[config.mk]
export PLATFORM = asap7
export DESIGN_NAME = fifo_rd_stream
export DESIGN_NICKNAME = d
export VERILOG_FILES = /design/src/rtl/fifo_rd_stream.sv
export SDC_FILE = /design/constraint.sdc
export NUM_CORES = 1
export LEC_CHECK = 0
export BUFFER_PORTS_ARGS = -buffer_cell BUFx4_ASAP7_75t_R
export CAP_MARGIN = 20
export CELL_PAD_IN_SITES_DETAIL_PLACEMENT = 1
export CELL_PAD_IN_SITES_GLOBAL_PLACEMENT = 1
export CORE_ASPECT_RATIO = 0.7
export CORE_UTILIZATION = 43
export CORNER = BC
export DETAILED_ROUTE_END_ITERATION = 7
export PLACE_DENSITY_LB_ADDON = 0.1
export SYNTH_ARGS = -nofsm -noshare
export SYNTH_HDL_FRONTEND = slang
export SYNTH_SLANG_ARGS = --single-unit
[constraint.sdc]
# times in ps, capacitances in fF
create_clock -name rclk -period 250 [get_ports rclk]
set_input_delay 0 -clock rclk [delete_from_list [all_inputs] [get_ports rclk]]
set_output_delay 0 -clock rclk [all_outputs]
set_load 2 [all_outputs]
[src/rtl/fifo_rd_stream.sv]
// fifo_rd_stream: turns a FIFO read port (rinc -> rvalid one cycle later) into a valid/ready stream
// through a small circular output buffer, with flush, transfer counting and a sticky protocol-error flag.
module fifo_rd_stream #(
  parameter int DW = 16,
  parameter int OBUF = 2
) (
  input  logic          rclk,
  input  logic          rrst_n,
  input  logic          rempty,
  input  logic [DW-1:0] rdata,
  input  logic          rvalid,
  output logic          rinc,
  input  logic          flush,
  output logic          m_valid,
  input  logic          m_ready,
  output logic [DW-1:0] m_data,
  output logic [31:0]   xfer_cnt,
  output logic          rd_err
);
  logic [DW-1:0] mem [4];
  logic [1:0] head, tail;
  logic [2:0] count, pend, disc, pend_n;
  logic [31:0] cnt;
  logic pop, push, arrive;

  function automatic logic [1:0] nxt(input logic [1:0] p);
    return (p == 2'(OBUF - 1)) ? 2'd0 : p + 2'd1;
  endfunction

  assign m_valid = count != 3'd0;
  assign m_data = mem[head];
  assign xfer_cnt = cnt;
  assign pop = m_valid && m_ready && !flush;
  assign arrive = rvalid && pend != 3'd0;
  // oldest outstanding words are the discarded ones, so they are consumed first
  assign push = arrive && disc == 3'd0 && !flush && count != 3'(OBUF);
  // a pop this cycle frees a slot, which is what sustains one word per cycle
  assign rinc = rrst_n && !rempty && !flush &&
                ({1'b0, count} + {1'b0, pend}) < (4'(OBUF) + 4'(pop));
  assign pend_n = pend + 3'(rinc) - 3'(arrive);

  always_ff @(posedge rclk or negedge rrst_n)
    if (!rrst_n) begin
      count <= '0;
      pend <= '0;
      disc <= '0;
      head <= '0;
      tail <= '0;
      cnt <= '0;
      rd_err <= 1'b0;
      for (int i = 0; i < 4; i++) mem[i] <= '0;
    end else begin
      pend <= pend_n;
      disc <= flush ? pend_n : disc - 3'(arrive && disc != 3'd0);
      count <= flush ? 3'd0 : count + 3'(push) - 3'(pop);
      head <= flush ? 2'd0 : pop ? nxt(head) : head;
      tail <= flush ? 2'd0 : push ? nxt(tail) : tail;
      if (push) mem[tail] <= rdata;
      if (pop) cnt <= cnt + 32'd1;
      if (rvalid && (pend == 3'd0 || count == 3'(OBUF))) rd_err <= 1'b1;
    end
endmodule

* Yosys cells after proc, flatten, opt, wreduce, memory -nomap -nowiden
Index checks and enable logic that the tools add are counted.
** Cells by class
- Reduce and logical (&&, ||, !) cells :: 22
- Equal/unequal tests :: 4
- Bitwise operators :: 2
- Add/sub/neg operators :: 10
- Mux-type cells :: 14
- Order comparisons :: 4
** Operators with widths (number)
- bitwise mux 64 bit :: 1
- two-way mux 16 bit :: 3
- adder 32 x 1 -> 32 bit (second input constant) :: 1
- binary-select mux 16 bit (select 2 bit) :: 1
- demux 16 bit (select 2 bit) :: 1
- logical AND 1 bit :: 12
- two-way mux 2 bit :: 6
- nonzero test 3 bit :: 3
- subtractor 3 x 1 -> 3 bit :: 3
- adder 3 x 1 -> 3 bit :: 2
- >= comparator 3 bit (second input constant) :: 2
- logical NOT 3 bit :: 2
- two-way mux 3 bit :: 2
- inverter 2 -> 3 bit :: 2
- adder 2 x 1 -> 2 bit (second input constant) :: 2
- adder 3 x 3 -> 4 bit :: 1
- equality test 2 x 1 -> 1 bit (second input constant) :: 2
- < comparator 4 x 3 -> 1 bit :: 1
- nonzero test 2 bit :: 2
- adder 2 x 1 -> 3 bit (first input constant) :: 1
- equality test 3 x 2 -> 1 bit (second input constant) :: 1
- < comparator 3 x 1 -> 1 bit (second input constant) :: 1
- != test 3 x 2 -> 1 bit (second input constant) :: 1
- logical NOT 1 bit :: 2
- logical OR 1 bit :: 1
** Word-level totals
- Logic and storage cells :: 67
- Output and inout port bits :: 51
- Register bits :: 110

* Longest topological paths before layout
Gate-level depths: netlist of run 1.
- Word-level depth :: 9
- Gate-level depth with buffers :: 11
- Gate-level depth less buffers :: 10

* Worst setup path before layout of run 1
Ideal clock, no wire load.
- Path type :: reg2reg
- From :: reg count[0]
- To :: reg count[2]
- Cell stages (with the launch flop) :: 11
- Slack :: -6.8 ps
- Required time :: 235.4 ps
- Data arrival time :: 242.2 ps
- Cells stage by stage :: DFFASRHQNx1 -> AND3x2 -> INVx1 -> AND3x1 -> OA21x2 -> NOR2x1 -> OR2x2 -> FAx1 -> XOR2x2 -> XNOR2x2 -> AND2x2
** Between the ends
- Longest elaborated chain between the ends :: 5
** Ends and longest elaborated chain
- from (decl) :: line 22 : logic [2:0] count, pend, disc, pend_n;
- from (signal assigned) :: line 55 : count <= flush ? 3'd0 : count + 3'(push) - 3'(pop);
- nonzero test 3 bit :: line 30 : assign m_valid = count != 3'd0;
- net m_valid :: line 14 : output logic m_valid,
- logical AND 1 bit (2 in series) :: line 33 : assign pop = m_valid && m_ready && !flush;
- subtractor 3 x 1 -> 3 bit :: line 55
- two-way mux 3 bit :: line 55
The timed path passes the listed nets, and every way through them passes these cells.
A chain may end at the register's enable or synchronous reset.

* Worst setup path after layout of run 1
- From :: reg count[1]
- To :: reg count[2]
** Between the ends
- Longest elaborated chain between the ends :: 5
** Ends and longest elaborated chain (line)
- != test 3 x 2 -> 1 bit or nonzero test 3 bit (tied branches) :: 36, 30
- logical AND 1 bit, on equally long branches :: 36, 33
- adder 3 x 1 -> 3 bit or logical AND 1 bit (tied branches) :: 55, 33
- subtractor 3 x 1 -> 3 bit (*) :: 55
- two-way mux 3 bit (*) :: 55
Every way passes the cells marked *; elsewhere a longest branch is shown, timed or not.

==> results of run 1 <==
[cells in the mapped netlist, drive strengths merged]
cell type,count
AO221,1
NOR2,22
NAND2,82
AO32,1
OAI21,7
DFFASRHQN,110
AND3,9
OR4,18
AO211,1
OR3,15
NAND3,2
AND2,12
INV,77
OR2,5
XNOR2,27
XOR2,3
OA211,19
FA,1
TIEHI,1
AND4,3
OA21,68
BUF,29
AOI211,2
AO21,37
AOI21,1
OR5,5
[cell type report]
| type | count | area (um2) |
|---|---|---|
| flip-flops and latches | 110 | 41.7 |
| multi-input cells | 341 | 35.4 |
| inverters | 77 | 3.38 |
| clock inverters | 1 | 0.0875 |
| repair buffers | 178 | 15.9 |
| clock buffers | 14 | 1.92 |
| fillers | 1324 | 81.1 |
| tie cells | 110 | 4.81 |
| well taps | 84 | 2.45 |
[per-layer routing]
layer / up-vias / wire length (um)
M7: - / 0
M6: 0 / 0
M5: 0 / 41
M4: 42 / 116
M3: 242 / 839
M2: 3256 / 695
M1: 2233 / -
[per-stage QoR]
step | hold slack, ps | TNS [ps]
finish | -0.426 | 0
global route | 0.768 | -17.1
CTS | 0.285 | 0
detailed placement | 24.0 | 0
global placement | 23.9 | 0
floorplan | -16.9 | -0.780
[cells by family after synthesis]
logic type / Yosys count
AOI/OAI and AO/OA: 137
xor gates and xnor gates: 30
adders and majority gates: 1
buffers and inverters: 106
DFF: 110
other: 1
and+or+nand+nor: 173
[where the power goes]
group / switching (uW) / internal [uW]
clock: 214 / 202
combinational: 437 / 616
sequential: 115 / 774
total: 766 / 1590
[registers in the layout, indices dropped and copies added, names as in the netlist]
register,cells
pend,3
rd_err,1
count,3
disc,3
xfer_cnt,32
head,2
tail,2
mem,64
[timing repair]
action | in CTS | in global routing
hold buffers | 72 | 1
pin swaps | 0 | 13
resized for setup | 1 | 5
setup buffers | 0 | 5
setup endpoints to repair | 1 | 1
endpoints found under the hold margin | 187 | 3
[worst max-delay path, cell delays in order, from the launching register on]
cell and delay (ps):
DFFASRHQNx1 54, AND3x4 29, INVx2 7, AND3x4 20, OA21x2 20, NOR2x2 9
OR2x2 19, FAx1 17, XOR2x2 28, XNOR2x2 20, AND2x2 14
[worst paths after layout]
check | start | endpoint | slack (ps) | depth (start not counted)
max | count[1]$_DFF_PN0_ | count[2]$_DFF_PN0_ | 2 | 10
min | rrst_n | xfer_cnt[6]$_DFFE_PN0P_ | -0.4 | 5
max reg2reg | count[1]$_DFF_PN0_ | count[2]$_DFF_PN0_ | 2 | 10
min reg2reg | xfer_cnt[31]$_DFFE_PN0P_ | xfer_cnt[31]$_DFFE_PN0P_ | 42 | 2
max in group asynchronous | rrst_n | mem[3]$_DFFE_PN0P_ | 178 | 5
min in group rclk | rvalid | pend[1]$_DFF_PN0_ | 2 | 5
==> results.py, run 1 <==
metrics = {
    "outcome": {
        "status": "finished, violations left",
        "violations": "hold timing",
    },
    "placement": {
        "dp_hpwl_mm": 1.09,
        "post-place-ws_ps": 2.87,
        "place_inst": 822,
        "gp_congestion": 0.529,
        "placed_area_um2": 97.7,
        "portBuffers": 72,
    },
    "critical_path": {
        "cp.arrival_ps": 289,
        "crit_fanout": 4,
        "start_kind": "register",
        "worst_ep_required_time_ps": 290,
        "critPathKind": "reg2reg",
        "critical_path.endpoint_type": "register",
    },
    "logic_synthesis": {
        "synth_fa_ha_area_frac": 0.00248,
        "synth_comb_area_leader": "simple AND/OR/NAND/NOR gates",
        "synthSimpleGateAreaFrac": 0.191,
        "synth_warnings": 1,
        "synth_area_leader_cell": "DFFASRHQNx1",
        "yosysUniqueCellTypes": 29,
        "synthCells": 558,
        "synth_area_leaders": "DFFASRHQNx1, NAND2x1, OA21x2, XNOR2x2, INVx1",
        "synth_area_um2": 82.3,
        "yosys.area.top_type_share": 0.507,
        "synth_compound_area_frac": 0.172,
        "ys_seq_area_frac": 0.507,
        "synth_seq_cells": 110,
        "synth_xor_area_frac": 0.0592,
        "synth_area_per_cell_um2": 0.147,
    },
    "global_route": {
        "m4_usage": 0.0271,
        "grt_max_degree": 111,
        "grt_pass1_vias": 5795,
        "m2_usage": 0.199,
        "grt_use_m3": 0.171,
        "overflow": 0,
        "grt_pass1_wl_mm": 2.80,
        "top_usage_layer": "M2",
        "track_usage": 0.0851,
    },
    "finish": {
        "final_cell_area_um2": 106,
        "syn2layout_area_growth_pct": 28.5,
        "diodes": 0,
        "final_cell_mix": "DFFASRHQNx1, TIEHIx1, NAND2x1, BUFx4, INVx1",
        "stdcell_count": 915,
        "drive_gt1_frac": 0.400,
        "nets": 850,
        "final_core_util": 0.566,
    },
    "drt": {
        "routedWlPerCell_um": 1.85,
        "wirelength_mm": 1.69,
        "vias": 5773,
        "drc": 0,
        "post_drt_via_cell_ratio": 6.31,
        "ant_nets": 0,
        "first_pass_iters": 3,
        "drt_iter0_markers": 124,
    },
    "timing": {
        "hold_viol_final": 2,
        "fin_crit_sh": 0.994,
        "drv_slew": 0,
        "finalWorstSetupSlack_ps": 1.54,
        "whs_ps": -0.426,
        "skew_ps": 4.89,
        "rsz0062_at_grt": "true",
        "slew-limit-headroom": 0.339,
        "fmax_ghz": 4.02,
        "setup_violations": 0,
        "tightestPinTransition_ps": 212,
        "period_minus_slack_ps": 248,
    },
    "clock_network": {
        "cts_sinks": 110,
        "root_buffer": "BUFx4",
        "cts_tree": "done",
        "clk_pin_slew_ps": 23,
        "cts.htree.levels": 3,
        "clockBufferDepth": 2,
        "clock_latency_ps": 51,
        "cts_made_buffers": 9,
    },
    "floorplanning": {
        "initial_core_util": 0.441,
        "ios": 73,
        "die_w_um": 18.5,
        "die_area_um2": 252,
        "fp-row-count": 42,
        "die_y_um": 13.6,
        "core-area_um2": 187,
    },
    "hold_path": {
        "hp-class": "in2async",
    },
    "pwr": {
        "p_leak_uw": 0.0608,
        "power_density_nw_per_um2": 22300,
        "vdd_drop_max_mv": 10.4,
        "p_total_uw": 2360,
    },
    "flow_run": {
        "maxCapViolations": 0,
    },
}
Note: power is estimated with default switching activity, not from simulation.
==> run 2: changes to the inputs <==
--- a/config.mk
+++ b/config.mk
@@ -9,7 +9,6 @@
 export CAP_MARGIN = 20
 export CELL_PAD_IN_SITES_DETAIL_PLACEMENT = 1
 export CELL_PAD_IN_SITES_GLOBAL_PLACEMENT = 1
-export CORE_ASPECT_RATIO = 0.7
 export CORE_UTILIZATION = 43
 export CORNER = BC
 export DETAILED_ROUTE_END_ITERATION = 7
==> constraint.sdc (replaced) <==
# times in ps, capacitances in fF
create_clock -name rclk -period 250 [get_ports rclk]
set_input_delay 62.5 -clock rclk [delete_from_list [all_inputs] [get_ports rclk]]
set_output_delay 62.5 -clock rclk [all_outputs]
set_load 2 [all_outputs]
==> run 2 against run 1 <==
The run ends with setup timing unresolved. First-iteration DRC count down 40%. Global-route usage is 0.34 points higher. Worst setup slack worse by 21 ps. Count of clock-buffer cells in the layout decreased by 4. Clock power decreased by 21%. Sequential cell count did not move. Fmax shrank 7.7%. Sequential power up 1%. Routed wire length grew 3.2%.
==> results.py, run 2 (same netlist as run 1, synthesis figures left out) <==
metrics = {
    "clock_network": {
        "root_buffer": "BUFx4",
        "cts_tree": "done",
        "cts_made_buffers": 9,
        "cts.htree.levels": 3,
        "clockBufferDepth": 2,
        "cts_sinks": 110,
        "clock_latency_ps": 51,
        "clk_pin_slew_ps": 24,
    },
    "floorplanning": {
        "die_y_um": 15.8,
        "ios": 73,
        "core-area_um2": 186,
        "initial_core_util": 0.443,
        "fp-row-count": 50,
        "die_w_um": 15.8,
        "die_area_um2": 251,
    },
    "finish": {
        "final_core_util": 0.559,
        "largest_reg_flops": 64,
        "nets": 793,
        "regMostFlops": "mem",
        "syn2layout_area_growth_pct": 26.3,
        "drive_gt1_frac": 0.364,
        "diodes": 0,
        "final_cell_mix": "DFFASRHQNx1, TIEHIx1, NAND2x1, INVx1, OA21x2",
    },
    "global_route": {
        "grt_pass1_vias": 5563,
        "grt_max_degree": 75,
        "track_usage": 0.0885,
        "overflow": 0,
        "grt_pass1_wl_mm": 2.81,
    },
    "drt": {
        "first_pass_iters": 3,
        "ant_nets": 0,
        "post_drt_via_cell_ratio": 6.54,
        "drc": 0,
        "vias": 5718,
        "drt_iter0_markers": 75,
        "routedWlPerCell_um": 2.00,
        "wirelength_mm": 1.75,
    },
    "pwr": {
        "comb_power_share": 0.472,
        "p_total_uw": 2320,
        "switching_share": 0.346,
        "power_frac_clock": 0.142,
        "vdd_drop_max_mv": 5.01,
        "power_density_nw_per_um2": 22400,
        "seq_power_share": 0.386,
        "p_leak_uw": 0.0623,
        "p_sw_uw": 805,
        "p_int_uw": 1520,
    },
    "hold_path": {
        "hp-class": "in2reg",
    },
    "timing": {
        "slew-limit-headroom": 0.675,
        "finalWorstSetupSlack_ps": -19.1,
        "drv_slew": 0,
        "fmax_ghz": 3.72,
        "tightestPinTransition_ps": 104,
        "period_minus_slack_ps": 269,
        "fin_crit_sh": 1.08,
        "skew_ps": 4.02,
        "hold_viol_final": 0,
        "setup_violations": 17,
        "rsz0062_at_grt": "true",
    },
    "critical_path": {
        "start_kind": "register",
        "cp_cell_sequence": "BUFx6f, BUFx6f, BUFx16f, NOR2x2, AO21x1, AO21x1, BUFx4f",
        "crit_slowest_cell": "DFFASRHQNx1",
        "crit_fanout": 8,
        "critical_path.endpoint_type": "primary output",
        "worst_ep_required_time_ps": 188,
        "cp.arrival_ps": 207,
        "slowest_delay_ps": 45,
        "critPathKind": "reg2out",
    },
    "placement": {
        "gp_congestion": 0.538,
        "portBuffers": 72,
        "dp_hpwl_mm": 1.15,
    },
    "flow_run": {
        "maxCapViolations": 0,
    },
    "outcome": {
        "violations": "setup timing",
        "status": "finished, violations left",
    },
}
run 2: layout make-up:
class / instances / area [um2]
Tap cell: 100 / 2.92
Clock inverter: 5 / 0.437
Timing Repair Buffer: 121 / 13.8
Multi-Input combinational cell: 341 / 35.8
Clock buffer: 10 / 0.991
Fill cell: 1335 / 82.0
Inverter: 77 / 3.43
Tie cell: 110 / 4.81
Sequential cell: 110 / 41.7
run 2: through the flow:
| stage | std cells | hold slack, ps | worst slack [ps] | setup TNS, ps | cell area (um2) |
|---|---|---|---|---|---|
| floorplan | 667 | 45.2 | -11.1 | -11.1 | 87.5 |
| global placement | 846 | 44.1 | -3.33 | -3.33 | 99.1 |
| detailed placement | 846 | 43.7 | -5.42 | -5.59 | 99.1 |
| CTS | 874 | 28.8 | -18.5 | -272 | 104 |
| global route | 874 | 27.0 | -27.5 | -410 | 104 |
| finish | 874 | 30.7 | -19.1 | -256 | 104 |
run 2: path summary, 6_finish.rpt:
path,start,to,slack (ps),depth (start not counted)
setup reg to reg,count[0]$_DFF_PN0_,count[2]$_DFF_PN0_,1,11
hold / removal,rdata[11],mem[43]$_DFFE_PN0P_,31,2
hold reg to reg,xfer_cnt[31]$_DFFE_PN0P_,xfer_cnt[31]$_DFFE_PN0P_,44,2
min in group asynchronous,rrst_n,head[0]$_DFFE_PN0P_,41,2
setup / recovery,head[0]$_DFFE_PN0P_,m_data[13],-19,7
max in group asynchronous,rrst_n,xfer_cnt[25]$_DFFE_PN0P_,180,2
run 2: power groups by stage:
| stage | Sequential, uW | Clock (uW) | Combinational, uW |
|---|---|---|---|
| floorplan | 896 | 0 | 682 |
| global placement | 907 | 0 | 978 |
| detailed placement | 910 | 0 | 988 |
| CTS | 895 | 339 | 1100 |
| global route | 906 | 354 | 1150 |
| finish | 898 | 330 | 1100 |
run 2: routing by layer:
metal / share of wire / wire [um] / global-route usage
M7: 0 / 0 / 0
M3: 0.50 / 881 / 0.180
M6: 0 / 0 / 0
M4: 0.077 / 135 / 0.0234
M5: 0.033 / 57 / 0.0296
M2: 0.38 / 672 / 0.199
run 2: repair_timing:
action | CTS | global route
endpoints found under the setup margin | 18 | 18
gates resized for setup | 32 | 2
pin swaps | 5 | 0
cloned | 5 | 0
setup buffers | 8 | 0
hold buffers | 0 | 0
run 2: critical path: cells and delay by family, from the launching register on:
kind,cells,cell delay (ps)
buffers and inverters,4,64
flip-flops,1,45
AO/OA/AOI/OAI,2,34
AND/OR/NAND/NOR,1,7
==> run 3: changes to the inputs <==
--- a/config.mk
+++ b/config.mk
@@ -9,7 +9,7 @@
 export CAP_MARGIN = 20
 export CELL_PAD_IN_SITES_DETAIL_PLACEMENT = 1
 export CELL_PAD_IN_SITES_GLOBAL_PLACEMENT = 1
-export CORE_UTILIZATION = 43
+export CORE_UTILIZATION = 52
 export CORNER = BC
 export DETAILED_ROUTE_END_ITERATION = 7
 export PLACE_DENSITY_LB_ADDON = 0.1
==> constraint.sdc (replaced) <==
# times in ps, capacitances in fF
create_clock -name rclk -period 325 [get_ports rclk]
set_input_delay 81.25 -clock rclk [delete_from_list [all_inputs] [get_ports rclk]]
set_output_delay 81.25 -clock rclk [all_outputs]
set_load 2 [all_outputs]
==> run 3 against run 2 <==
The run still ends with setup timing unresolved. Non-clock buffer count shrank 38. Critical path type unchanged. Power decreased by 28%. Die area down 15%. Routed wire length is 8.4% lower. Critical path depth down 3. Combinational power fell by 36%.
==> results.py, run 3 (same netlist as run 1, synthesis figures left out) <==
metrics = {
    "floorplanning": {
        "fp-row-count": 46,
        "die_y_um": 14.6,
        "initial_core_util": 0.529,
        "ios": 73,
        "die_area_um2": 213,
        "die_w_um": 14.6,
        "core-area_um2": 156,
    },
    "critical_path": {
        "slowest_delay_ps": 53,
        "worst_ep_required_time_ps": 244,
        "rr_worst_depth": 9,
        "crit_slowest_cell": "DFFASRHQNx1",
        "start_kind": "register",
        "r2r_slack_ps": 50,
        "critical_path.endpoint_type": "primary output",
        "cp.arrival_ps": 265,
        "crit_fanout": 64,
        "cp_cell_sequence": "BUFx6f, OA211x2, AO21x1, BUFx4",
        "critPathKind": "reg2out",
    },
    "clock_network": {
        "cts_resized": 0,
        "clock_latency_ps": 50,
        "root_buffer": "BUFx4",
        "cts_sinks": 110,
        "cts_setup_buffers": 0,
        "clk_pin_slew_ps": 23,
        "cts_made_buffers": 9,
        "cts_tree": "done",
        "cts.htree.levels": 3,
        "clockBufferDepth": 2,
        "cts_hold_buffers": 0,
    },
    "finish": {
        "drive_gt1_frac": 0.313,
        "syn2layout_area_growth_pct": 18.6,
        "final_cell_mix": "DFFASRHQNx1, TIEHIx1, NAND2x1, BUFx4, INVx1",
        "num-fill-cells": 1143,
        "diodes": 0,
        "regMostFlops": "mem",
        "largest_reg_flops": 64,
        "nets": 755,
        "stdcell_count": 829,
    },
    "drt": {
        "wirelength_mm": 1.60,
        "routedWlPerCell_um": 1.93,
        "ant_nets": 0,
        "drt_iter0_markers": 191,
        "post_drt_via_cell_ratio": 6.67,
        "vias": 5532,
        "drc": 0,
        "first_pass_iters": 4,
    },
    "global_route": {
        "grt_pass1_vias": 5670,
        "track_usage": 0.0953,
        "grt_pass1_wl_mm": 2.65,
        "grt_max_degree": 65,
        "overflow": 0,
    },
    "placement": {
        "dp_hpwl_mm": 1.10,
        "gp_congestion": 0.543,
        "place_inst": 813,
        "portBuffers": 72,
        "post-place-ws_ps": 10.0,
    },
    "timing": {
        "hold_viol_final": 0,
        "drv_slew": 0,
        "fin_crit_sh": 1.07,
        "finalWorstSetupSlack_ps": -21.2,
        "rsz0062_at_grt": "false",
        "period_minus_slack_ps": 346,
        "tightestPinTransition_ps": 171,
        "slew-limit-headroom": 0.464,
        "skew_ps": 3.87,
        "fmax_ghz": 2.89,
        "setup_violations": 7,
    },
    "outcome": {
        "violations": "setup timing",
        "status": "finished, violations left",
    },
    "pwr": {
        "power_density_nw_per_um2": 17200,
        "vdd_drop_max_mv": 3.85,
        "p_leak_uw": 0.0532,
    },
    "hold_path": {
        "holdPathStages": 2,
        "hp-class": "reg2reg",
    },
    "flow_run": {
        "maxCapViolations": 0,
    },
}
## run 3: cell types whose count changed in the layout (fill, tap and decap cells not counted), moves of 8 or more
cell    change
NOR2x1     +10
BUFx3      -23
BUFx6f      -8
BUFx4f     -15
BUFx4      +15
NOR2x2     -10
## run 3: layout make-up
cell class | instances | area, um2 | area share
clock buffer | 11 | 1.33 | 0.0136
sequential | 110 | 41.7 | 0.427
multi-input combinational | 341 | 35.0 | 0.358
tie | 110 | 4.81 | 0.0493
timing repair buffer | 83 | 8.37 | 0.0857
inverter | 77 | 3.37 | 0.0345
tap | 92 | 2.68 | 0.0275
clock inverter | 5 | 0.379 | 0.00388
## run 3: power by group
part	total, uW	internal, uW	switching, uW	leakage [uW]
registers	695	595	99.9	0.0134
clock network	280	110	170	0.00133
logic	703	402	301	0.0384
total	1680	1110	571	0.0532
## run 3: final timing paths
kind | start | endpoint
max in group asynchronous | rrst_n | count[1]$_DFF_PN0_
hold reg to reg | xfer_cnt[31]$_DFFE_PN0P_ | xfer_cnt[31]$_DFFE_PN0P_
hold / removal | xfer_cnt[31]$_DFFE_PN0P_ | xfer_cnt[31]$_DFFE_PN0P_
setup / recovery | head[0]$_DFFE_PN0P_ | m_data[14]
setup reg to reg | pend[1]$_DFF_PN0_ | count[2]$_DFF_PN0_
min in group asynchronous | rrst_n | mem[50]$_DFFE_PN0P_
## run 3: through the flow
step	power [uW]	utilization	setup TNS [ps]	area [um2]	hold WS, ps
after floorplan	1210	-	0	87.1	45.2
after global placement	1400	0.616	0	95.9	42.0
after detailed placement	1410	0.616	0	95.9	42.8
after CTS	1680	0.627	0	97.6	43.2
after global routing	1740	0.627	0	97.6	44.8
final	1680	0.627	-110	97.6	43.0
## run 3: routing by layer
| layer | up-vias | wire length (um) | GRT usage |
|---|---|---|---|
| M6 | 0 | 0 | 0 |
| M4 | 45 | 124 | 0.0273 |
| M5 | 0 | 49 | 0.0318 |
| M1 | 2046 | - | - |
| M3 | 241 | 823 | 0.200 |
| M2 | 3200 | 603 | 0.208 |
| M7 | - | 0 | 0 |
## run 3: critical path: cells and delay by family (launching register included)
| family | cells | cell delay (ps) |
|---|---|---|
| buffers and inverters | 2 | 49 |
| DFF | 1 | 53 |
| AOI/OAI and AO/OA | 2 | 68 |
